[config.mk]
export PLATFORM = asap7
export DESIGN_NAME = dspb_serum_qsys_nios2_qsys_0_oci_dct_packer
export DESIGN_NICKNAME = d
export VERILOG_FILES = /design/src/rtl/dspb_serum_qsys_nios2_qsys_0_oci_dct_packer.sv
export SDC_FILE = /design/constraint.sdc
export NUM_CORES = 1
export LEC_CHECK = 0
export ABC_AREA = 0
export BUFFER_PORTS_ARGS = -buffer_cell BUFx2_ASAP7_75t_R
export CORE_ASPECT_RATIO = 1.4
export CORE_UTILIZATION = 30
export CORNER = BC
export DETAILED_ROUTE_END_ITERATION = 8
export PLACE_DENSITY = 0.44
export SETUP_SLACK_MARGIN = 50.0
export SYNTH_ARGS = -nofsm -noshare
export SYNTH_HDL_FRONTEND = slang
export SYNTH_SLANG_ARGS = --single-unit
export TNS_END_PERCENT = 5
[constraint.sdc]
# times in ps, capacitances in fF
create_clock -name clk_i -period 272 [get_ports clk_i]
set_clock_uncertainty 5 [all_clocks]
set_input_delay 0 -clock clk_i [delete_from_list [all_inputs] [get_ports clk_i]]
set_output_delay 0 -clock clk_i [all_outputs]
set_load 1 [all_outputs]
[src/rtl/dspb_serum_qsys_nios2_qsys_0_oci_dct_packer.sv]
// OCI debug-trace packer: packs 2-bit atoms into 30-bit words (up to 15 atoms) behind a
// single-entry valid/ready output register, with idle-timeout and end-of-test flushing.
module dspb_serum_qsys_nios2_qsys_0_oci_dct_packer #(
   parameter int unsigned FlushTimeout = 64
) (
   input  logic        clk_i,
   input  logic        reset_i,
   input  logic        atom_valid_i,
   input  logic [1:0]  atom_i,
   output logic        atom_ready_o,
   input  logic        end_req_i,
   output logic [29:0] dct_buffer_o,
   output logic [3:0]  dct_count_o,
   output logic        dct_valid_o,
   input  logic        dct_ready_i,
   output logic        test_ending_o,
   output logic        test_has_ended_o
);

   localparam int unsigned    IdleW   = $clog2(FlushTimeout);
   localparam logic [IdleW-1:0] IdleMax = IdleW'(FlushTimeout - 1);

   typedef enum logic [1:0] {StRun, StEnding, StEnded} state_e;

   state_e            state_q, state_d;
   logic [29:0]       acc_q, acc_d;
   logic [3:0]        cnt_q, cnt_d;
   logic [IdleW-1:0]  idle_q, idle_d;
   logic [29:0]       buf_q, buf_d;
   logic [3:0]        count_q, count_d;
   logic              valid_q, valid_d;

   logic out_free;
   logic accept;
   logic full_load;
   logic flush;

   always_comb begin
      out_free     = ~valid_q | dct_ready_i;
      atom_ready_o = ~reset_i & (state_q == StRun) & ((cnt_q != 4'd14) | out_free);
      accept       = atom_valid_i & atom_ready_o;
      full_load    = accept & (cnt_q == 4'd14);
      // A partial word leaves on idle timeout in RUN, or as soon as possible in ENDING.
      flush        = ~accept & (cnt_q != 4'd0) & out_free &
                     (((state_q == StRun) & (idle_q == IdleMax)) | (state_q == StEnding));
   end

   always_comb begin
      acc_d   = acc_q;
      cnt_d   = cnt_q;
      idle_d  = idle_q;
      buf_d   = buf_q;
      count_d = count_q;
      valid_d = valid_q;
      state_d = state_q;

      if (accept) begin
         idle_d = '0;
         if (full_load) begin
            acc_d = '0;
            cnt_d = 4'd0;
         end else begin
            acc_d[{cnt_q, 1'b0} +: 2] = atom_i;
            cnt_d                      = cnt_q + 4'd1;
         end
      end else if (flush) begin
         acc_d  = '0;
         cnt_d  = 4'd0;
         idle_d = '0;
      end else if ((state_q == StRun) && (cnt_q != 4'd0) && (idle_q != IdleMax)) begin
         idle_d = idle_q + 1'b1;
      end

      if (full_load) begin
         buf_d   = {atom_i, acc_q[27:0]};
         count_d = 4'd15;
         valid_d = 1'b1;
      end else if (flush) begin
         buf_d   = acc_q;
         count_d = cnt_q;
         valid_d = 1'b1;
      end else if (dct_ready_i) begin
         valid_d = 1'b0;
      end

      unique case (state_q)
         StRun:    if (end_req_i) state_d = StEnding;
         StEnding: if ((cnt_q == 4'd0) && !valid_q) state_d = StEnded;
         StEnded:  state_d = StEnded;
         default:  state_d = StRun;
      endcase
   end

   always_ff @(posedge clk_i) begin
      if (reset_i) begin
         state_q <= StRun;
         acc_q   <= '0;
         cnt_q   <= 4'd0;
         idle_q  <= '0;
         buf_q   <= '0;
         count_q <= 4'd0;
         valid_q <= 1'b0;
      end else begin
         state_q <= state_d;
         acc_q   <= acc_d;
         cnt_q   <= cnt_d;
         idle_q  <= idle_d;
         buf_q   <= buf_d;
         count_q <= count_d;
         valid_q <= valid_d;
      end
   end

   assign dct_buffer_o     = buf_q;
   assign dct_count_o      = count_q;
   assign dct_valid_o      = valid_q;
   assign test_ending_o    = (state_q != StRun);
   assign test_has_ended_o = (state_q == StEnded);

endmodule

==> impl_metrics.json, run 1 <==
{
  "grt_overflow": 0,
  "clk_pin_slew_worst_paths_ps": 19,
  "drt-wirelength-per-cell_um": 2.08,
  "fin_crit_ps": 221,
  "synthToLayoutAreaGrowth_pct": 21.6,
  "finalWorstSetupSlack_ps": 51.0,
  "routed_wl_um": 1250,
  "yosysSeqAreaShare_pct": 42.2,
  "final_nets": 487,
  "max_freq_mhz": 4520,
  "min_from": "end_req_i",
  "grt_pass1_wl_um": 1920,
  "cp.required_ps": 308,
  "grt.m3_usage_pct": 14.5,
  "post-place-ws_ps": 24.6,
  "clock_path_buffers": 2,
  "hold_class": "primary input to flop",
  "num_antenna_cells": 0,
  "num-fill-cells": 878,
  "rsz0062_at_grt": "yes",
  "placementRows": 57,
  "cp-end-kind": "flop",
  "grt_max_degree": 53,
  "synth_fp_nets": 417,
  "period_share_pct": 81.3,
  "drive_above_1_share_pct": 36.9,
  "grt-busiest-layer": "M3",
  "grt_pass1_vias": 3723,
  "setup_viol": 0,
  "drt_iter0_drc": 66,
  "fin_total_pwr_uw": 1070,
  "cap_violations": 0,
  "ant_nets": 0,
  "insertion_delay_ps": 48,
  "ys_top_cells_by_area": "DFFHQNx1, OA211x2, AO21x1, INVx1, BUFx2",
  "core_area_um2": 170,
  "multi_input_area_um2": 24.2,
  "critPathMaxFanout": 21,
  "crit_path_start": "cnt_q[2]",
  "final_max_slew_viol_count": 0,
  "yosys_register_bits": 75,
  "synth_cells": 410,
  "min_path_cells": 6,
  "yosysWarnings": 1,
  "root_buffer": "BUFx4",
  "rrSetupSlack_ps": 51,
  "r2r-end": "acc_q[27]",
  "avgViaCountPerCell": 6.63,
  "grt.m4_usage_pct": 1.44,
  "initial_utilization_pct": 30.4,
  "synth_area_um2": 51.9,
  "yosys.area.top_type": "DFFHQNx1",
  "grt_usage_pct": 6.57,
  "drc": 0,
  "grtUsagem2_pct": 13.7,
  "firstDrtPassIters": 4,
  "start_kind": "flop",
  "hold_violations": 0,
  "die-height_um": 17.6,
  "cp.arrival_ps": 257,
  "slew_headroom_pct": 64.8,
  "worst_r2r_startpoint": "cnt_q[2]",
  "place_congestion": 0.551,
  "hpwl_um": 843,
  "peakVddDrop_uv": 7630,
  "status": "finished, final reports clean",
  "reg2reg_depth": 7,
  "port_buffers": 44,
  "cts_tree": "built",
  "cts_buffers": 9,
  "yosysUniqueCellTypes": 29,
  "die_w_um": 13.1,
  "num_vias": 3969,
  "pin_count": 45,
  "cts.sinks": 75,
  "tightest_slew_ps": 113,
  "hold-path-endpoint": "state_q[0]",
  "leakagePower_uw": 0.0404,
  "synth_top_area_share_pct": 42.2,
  "die_area_um2": 230,
  "path_class": "flop to flop",
  "p_per_area_nw_per_um2": 16900,
  "synth_area_per_cell_um2": 0.126,
  "regArea_um2": 21.9,
  "setup_tns_ps": 0,
  "h-tree-depth": 3
}
## cell families after synthesis
family | share of synthesized area (%)
AO/OA/AOI/OAI | 28.2
flip-flops | 42.2
AND/OR/NAND/NOR | 18.2
buffers and inverters | 11.4
## how the worst max path moves through the flow
stage,endpoint,slack (ps),cells past startpoint
6_report,acc_q[27],51,7
5_1_grt,dct_buffer_o[13],48,6
4_1_cts,idle_q[2],44,7
3_5_place_dp,dct_buffer_o[21],25,6
3_3_place_gp,dct_buffer_o[20],28,5
2_1_floorplan,dct_buffer_o[4],40,8
## synthesized netlist by cell type
master	n
BUFx6f	4
BUFx3	2
BUFx4f	2
BUFx2	24
AO22x1	6
OAI22x1	2
OR2x2	6
OR4x1	9
OA21x2	6
AND2x2	9
OR3x1	11
OA211x2	43
AOI221x1	1
AOI22x1	1
AO21x1	44
AOI21x1	7
NAND2x1	14
AO32x1	13
AOI211x1	2
NOR2x1	13
OAI21x1	5
AND3x1	13
NOR3x1	3
AND4x1	11
AO31x2	2
OR5x1	5
AND5x1	5
DFFHQNx1	75
INVx1	72
## state kept, by name (all words and copies together), names as in the netlist
| register | cells |
|---|---|
| dct_buffer_o | 30 |
| acc_q | 28 |
| dct_valid_o | 1 |
| state_q | 2 |
| idle_q | 6 |
| cnt_q | 4 |
| dct_count_o | 4 |
## metal layers
layer  vias to the layer above  wire length [um]
M1                        1582                 -
M2                        2171               494
M3                         177               651
M4                          39                66
M5                           0                32
M6                           0                 0
M7                           -                 0
## stage by stage
step | cell area [um^2] | hold slack, ps | std cells | util (%)
after floorplan | 51.9 | 0.198 | 410 | -
after global placement | 57.3 | 20.9 | 554 | 33.6
after detailed placement | 57.3 | 20.8 | 554 | 33.6
after CTS | 62.0 | 2.70 | 590 | 36.4
after global routing | 63.0 | 3.36 | 599 | 37.0
final | 63.0 | 4.28 | 599 | 37.0
## area by class of cell
cell class	instances	area share (%)
Timing Repair Buffer	91	11.9
Clock inverter	3	0.809
Sequential cell	75	34.8
Clock buffer	13	3.91
Inverter	72	5.00
Multi-Input combinational cell	231	38.3
Tap cell	114	5.27
## power by group
group          switching, uW  total [uW]  leakage (uW)  internal [uW]
registers               9.61         455        0.0125            445
clock network            171         430       0.00252            259
logic                   91.8         183        0.0253           90.9
total                    273        1070        0.0404            795
## worst max-delay path, stage by stage (launching register included)
cell	delay [ps]
DFFHQNx2	50
BUFx3	23
AND4x1	34
NOR2x1	15
AOI22x1	12
BUFx4f	25
OR5x1	29
AO31x2	18
## cell usage in the layout (no fill, tap or decap), types with 11 or more instances in the layout
master / instances
AND3x1: 13
AND4x1: 11
OR3x1: 11
BUFx3: 27
NAND2x1: 14
NOR2x1: 13
DFFHQNx1: 70
AO21x1: 44
OA211x2: 43
BUFx2: 59
INVx1: 72
AO32x1: 12
## repair_timing
item,in CTS,in global routing
setup buffers,5,9
gates cloned,0,0
hold buffers,15,0
gates resized for setup,6,9
setup endpoints to repair,68,49
endpoints found under the hold margin,31,0
pin swaps,1,3
Note: power is estimated with default switching activity, not from simulation.
==> run 2: changes to the inputs <==
ABC_AREA = 1   (was 0)
PLACE_DENSITY = 0.46   (was 0.44)
clock period = 200 ps   (was 272 ps; I/O delays follow)
==> run 2 against run 1 <==
- the run now ends with negative setup slack unresolved
- setup slack worse by 56 ps
- utilization up 0.24 points
- maximum frequency up 7.9%
- flip-flop and latch count unchanged
- via count up 1.7%
- register-to-register slack worse by 56 ps
- combinational power up 21%
- clock power down 25%
- first-iteration DRC count down 47%
==> impl_metrics.json, run 2 <==
{
  "status": "complete, but fails checks",
  "violations": "negative setup slack",
  "layout_common_cells": "INVx1, DFFHQNx1, AOI21x1",
  "drive_above_1_share_pct": 31.3,
  "yosys.area.top_type": "DFFHQNx1",
  "h-tree-depth": 3,
  "p_per_area_nw_per_um2": 15000,
  "synth_fp_nets": 493,
  "cpMaxStageDelayCell": "DFFHQNx2",
  "cp.required_ps": 229,
  "synthToLayoutAreaGrowth_pct": 23.3,
  "die_w_um": 14.0,
  "setup_tns_ps": -95.3,
  "die-height_um": 18.8,
  "peakVddDrop_uv": 3170,
  "worst_r2r_startpoint": "cnt_q[2]",
  "yosysMostFrequentCell": "INVx1",
  "grt.m3_usage_pct": 12.9,
  "finalWorstSetupSlack_ps": -4.78,
  "final_nets": 597,
  "period_share_pct": 102,
  "port_buffers": 44,
  "ant_nets": 0,
  "place_congestion": 0.533,
  "rsz0062_at_grt": "yes",
  "fin_util_pct": 37.2,
  "insertion_delay_ps": 47,
  "critPathMaxFanout": 12,
  "core_area_um2": 201,
  "routed_wl_um": 1220,
  "num_antenna_cells": 0,
  "root_buffer": "BUFx4",
  "fin_crit_ps": 205,
  "final_max_slew_viol_count": 0,
  "grt-busiest-layer": "M3",
  "yosysWarnings": 1,
  "synth_area_per_cell_um2": 0.125,
  "yosys_register_bits": 75,
  "synth_area_um2": 60.6,
  "die_area_um2": 264,
  "tightest_slew_ps": 141,
  "grt_pass1_vias": 4105,
  "clock_path_buffers": 2,
  "hold_violations": 0,
  "cts_buffers": 9,
  "reg2reg_depth": 10,
  "synth_flop_cell": "DFFHQNx1",
  "ys_top_cells_by_area": "DFFHQNx1, AOI21x1, OAI21x1, NAND2x1, INVx1",
  "cp-end-kind": "flop",
  "post-place-ws_ps": -10.7,
  "layout_commonest_cell": "INVx1",
  "placementRows": 62,
  "r2r-end": "acc_q[17]",
  "yosysUniqueCellTypes": 33,
  "drt_iter0_drc": 35,
  "setup_viol": 47,
  "slew_headroom_pct": 56.0,
  "cts.sinks": 75,
  "rrSetupSlack_ps": -5,
  "grt_usage_pct": 5.96,
  "min_path_cells": 6,
  "crit_chain": "INVx4, NAND2x2, NOR2x2, BUFx3, AOI211x1, BUFx6f, NOR2x2, BUFx6f, OAI21x1, AOI21x1",
  "hold_class": "primary input to flop",
  "num_vias": 4038,
  "synth_cells": 486,
  "hpwl_um": 889,
  "slowest_delay_ps": 49,
  "largest_reg_flops": 30,
  "leakagePower_uw": 0.0497,
  "cp.arrival_ps": 234,
  "drt-wirelength-per-cell_um": 1.71,
  "grtUsagem2_pct": 12.4,
  "drc": 0,
  "grt.m4_usage_pct": 1.54,
  "pin_count": 45,
  "async_reset_ff_share_pct": 0,
  "initial_utilization_pct": 30.2,
  "start_kind": "flop",
  "grt_pass1_wl_um": 2010,
  "synth_top_area_share_pct": 36.1,
  "synth.top_cells.by_count": "INVx1, DFFHQNx1, AOI21x1, NAND2x1, OAI21x1",
  "path_class": "flop to flop",
  "grt_max_degree": 68,
  "max_freq_mhz": 4880,
  "cts_tree": "built",
  "hold-path-endpoint": "dct_valid_o",
  "cap_violations": 0,
  "firstDrtPassIters": 2,
  "clk_pin_slew_worst_paths_ps": 17,
  "grt_overflow": 0,
  "min_from": "dct_ready_i",
  "yosysSeqAreaShare_pct": 36.1,
  "avgViaCountPerCell": 5.65
}
run 2: kinds of logic (layout without fill, tap and decap cells):
kind of cell	Yosys count	after routing	share of synthesized area, %
AO/OA/AOI/OAI	147	147	28.1
XOR/XNOR	4	4	1.06
buffers and inverters	116	221	10.7
flip-flops	75	75	36.1
AND/OR/NAND/NOR	144	144	24.1
run 2: cell type report:
cell class,instances,area [um^2]
Multi-Input combinational cell,295,32.9
Fill cell,1075,126
Inverter,87,4.05
Tap cell,124,3.62
Sequential cell,75,21.9
Clock buffer,12,1.22
Timing Repair inverter,1,0.0875
Timing Repair Buffer,121,10.9
run 2: worst max-delay path, delay by kind of cell (launching register included):
kind                   cells  cell delay, ps
buffers and inverters      4              64
AND/OR/NAND/NOR            3              35
flip-flops                 1              49
AO/OA/AOI/OAI              3              33
run 2: stage by stage:
stage	power [uW]	hold slack (ps)	cell area (um^2)	instances
after detailed placement	789	11.9	69.8	670
after global placement	789	11.0	69.8	670
after floorplan	739	-0.615	60.9	486
after global routing	1150	2.61	74.7	715
after CTS	1130	1.00	74.3	713
final	1120	2.36	74.7	715
run 2: routing by layer:
metal | vias to the layer above | wire, um
M6 | 0 | 0
M1 | 1735 | -
M5 | 0 | 33
M7 | - | 0
M4 | 39 | 39
M2 | 2188 | 494
M3 | 76 | 653
run 2: worst max-delay path by stage:
stage	startpoint	depth (start not counted)	endpoint	slack, ps
final	cnt_q[2]	10	acc_q[17]	-5
after global routing	cnt_q[2]	11	dct_count_o[1]	-10
after CTS	cnt_q[3]	8	dct_buffer_o[24]	-4
after detailed placement	cnt_q[1]	11	dct_buffer_o[10]	-11
after global placement	cnt_q[1]	11	dct_count_o[3]	-7
after floorplan	cnt_q[1]	8	dct_buffer_o[20]	-15
run 2: what timing repair did:
item                                   CTS  global route
endpoints found under the hold margin   20             0
gates cloned                             3             1
resized for setup                       23             6
setup endpoints to repair               77            78
setup buffers                           13             1
pin swaps                               14            23
hold buffers                            15             0
run 2: where the power goes:
part | internal, uW | switching (uW) | total (uW)
clock network | 138 | 186 | 324
logic | 85.5 | 135 | 221
registers | 572 | 4.45 | 576
==> run 3: changes to the inputs <==
--- a/config.mk
+++ b/config.mk
@@ -13,4 +13,5 @@
 export DETAILED_ROUTE_END_ITERATION = 8
-export PLACE_DENSITY = 0.46
+export PLACE_DENSITY = 0.54
 export SETUP_SLACK_MARGIN = 50.0
+export SLEW_MARGIN = 20
 export SYNTH_ARGS = -nofsm -noshare
--- a/constraint.sdc
+++ b/constraint.sdc
@@ -5,2 +5,2 @@
 set_output_delay 0 -clock clk_i [all_outputs]
-set_load 1 [all_outputs]
+set_load 0.5 [all_outputs]
==> run 3 against run 2 <==
- the run still ends with negative setup slack unresolved
- sequential share of layout area grew 0.11 points
- utilization shrank 0.15 points
- maximum frequency shrank 0.77%
- die area is the same
- clock power grew 57%
- register-to-register slack lost 2 ps
- critical endpoint is now dct_buffer_o[24]
==> impl_metrics.json, run 3 (synthesis results as in run 2) <==
{
  "reg2reg_depth": 9,
  "num-fill-cells": 989,
  "violations": "negative setup slack",
  "fin_total_pwr_uw": 1290,
  "largest_reg_flops": 30,
  "drt-wirelength-per-cell_um": 1.71,
  "cp.required_ps": 232,
  "slew_headroom_pct": 53.4,
  "cpMaxStageDelayCell": "DFFHQNx2",
  "die_w_um": 14.0,
  "grt_usage_pct": 5.91,
  "setup_viol": 59,
  "clock_path_buffers": 2,
  "slowest_delay_ps": 50,
  "start_kind": "flop",
  "pin_count": 45,
  "finalWorstSetupSlack_ps": -6.36,
  "grt_overflow": 0,
  "dp.cells": 668,
  "min_path_cells": 6,
  "crit_chain": "BUFx3, AND3x1, AOI21x1, NAND2x2, NAND2x2, NAND2x2, BUFx12f, NAND2x1, AOI21x1",
  "grt_pass1_vias": 4046,
  "clk_pin_slew_worst_paths_ps": 18,
  "hold_violations": 0,
  "num_antenna_cells": 0,
  "wl_m2_um": 451,
  "routed_wl_um": 1210,
  "max_freq_mhz": 4850,
  "die_area_um2": 264,
  "worst_r2r_startpoint": "cnt_q[2]",
  "die-height_um": 18.8,
  "port_buffers": 44,
  "ant_nets": 0,
  "cts_tree": "built",
  "placementRows": 62,
  "min_from": "atom_valid_i",
  "cp-end-kind": "flop",
  "avgViaCountPerCell": 5.72,
  "grt_max_degree": 68,
  "insertion_delay_ps": 48,
  "status": "complete, but fails checks",
  "cpMostUsedCell": "NAND2x2",
  "cts_buffers": 9,
  "drt_iter0_drc": 42,
  "period_share_pct": 103,
  "h-tree-depth": 3,
  "drc": 0,
  "initial_utilization_pct": 30.2,
  "num_vias": 4046,
  "cp.arrival_ps": 238,
  "fin_crit_ps": 206,
  "hold-path-endpoint": "cnt_q[0]",
  "cap_violations": 0,
  "wl_m3_um": 673,
  "firstDrtPassIters": 3,
  "fin_cells": 707,
  "place_congestion": 0.544,
  "root_buffer": "BUFx4",
  "core_area_um2": 201,
  "tightest_slew_ps": 149,
  "peakVddDrop_uv": 4730,
  "layout_commonest_cell": "INVx1",
  "topRoutingLayerUsed": "M5",
  "hpwl_um": 884,
  "final_nets": 586,
  "layout_common_cells": "INVx1, DFFHQNx1, AOI21x1",
  "hold_class": "primary input to flop",
  "rsz0062_at_grt": "yes",
  "final_max_slew_viol_count": 0,
  "wl_m4_um": 50,
  "critPathMaxFanout": 16,
  "synthToLayoutAreaGrowth_pct": 22.8,
  "cts.sinks": 75,
  "grt_pass1_wl_um": 1990,
  "fin_util_pct": 37.1,
  "path_class": "flop to flop",
  "drive_above_1_share_pct": 29.7,
  "leakagePower_uw": 0.0491,
  "r2r-end": "dct_buffer_o[24]",
  "p_per_area_nw_per_um2": 17400,
  "rrSetupSlack_ps": -6
}
run 3: cell count changes in the layout (fill, tap and decap cells not counted), sizes merged:
cell,previous run,this run
BUF,133,125
run 3: worst max-delay path: cells and delay by family (launching register included):
family	cells	cell delay (ps)
buf+inv	2	36
flops	1	50
compound gates	2	21
simple gates	5	73
run 3: worst max-delay path by stage:
stage | start | to | slack (ps) | depth (start not counted)
2_1_floorplan | cnt_q[1] | dct_buffer_o[20] | -15 | 8
3_5_place_dp | cnt_q[2] | acc_q[22] | -11 | 9
6_report | cnt_q[2] | dct_buffer_o[24] | -6 | 9
4_1_cts | cnt_q[2] | dct_buffer_o[7] | -5 | 8
3_3_place_gp | cnt_q[2] | acc_q[23] | -9 | 9
5_1_grt | cnt_q[2] | dct_buffer_o[11] | -11 | 9
run 3: through the flow:
step / setup TNS [ps] / setup slack, ps / cell area [um^2] / hold slack [ps]
5_1_grt: -483 / -11.0 / 74.4 / 0.697
6_report: -179 / -6.36 / 74.4 / 1.72
3_3_place_gp: -439 / -8.68 / 69.3 / 11.5
4_1_cts: -167 / -5.41 / 74.2 / 1.57
3_5_place_dp: -554 / -10.7 / 69.3 / 12.2
2_1_floorplan: -849 / -14.5 / 60.9 / -0.615
run 3: area by class of cell:
class / count / area (um^2) / share of cell area (%)
clock buffers: 14 / 2.26 / 3.04
multi-input cells: 295 / 32.6 / 43.9
repair buffers: 111 / 9.94 / 13.4
well taps: 124 / 3.62 / 4.86
flip-flops and latches: 75 / 21.9 / 29.4
clock inverters: 1 / 0.0729 / 0.0979
inverters: 87 / 4.01 / 5.39
run 3: power breakdown:
| group | switching, uW | internal, uW | total, uW | leakage [uW] |
|---|---|---|---|---|
| clock network | 209 | 300 | 509 | 0.00205 |
| logic | 131 | 79.4 | 210 | 0.0346 |
| registers | 5.17 | 571 | 576 | 0.0125 |
run 3: per-layer routing:
| layer | vias up | global-route usage [%] |
|---|---|---|
| M3 | 100 | 13.5 |
| M7 | - | 0 |
| M5 | 0 | 1.77 |
| M1 | 1715 | - |
| M4 | 36 | 1.45 |
| M2 | 2195 | 11.7 |
| M6 | 0 | 0 |
run 3: repair_timing:
item,in CTS,in global routing
cloned,2,1
resized for setup,20,5
pin swaps,12,8
setup endpoints to repair,76,77
hold buffers,15,0
setup buffers,6,0
endpoints found under the hold margin,21,0
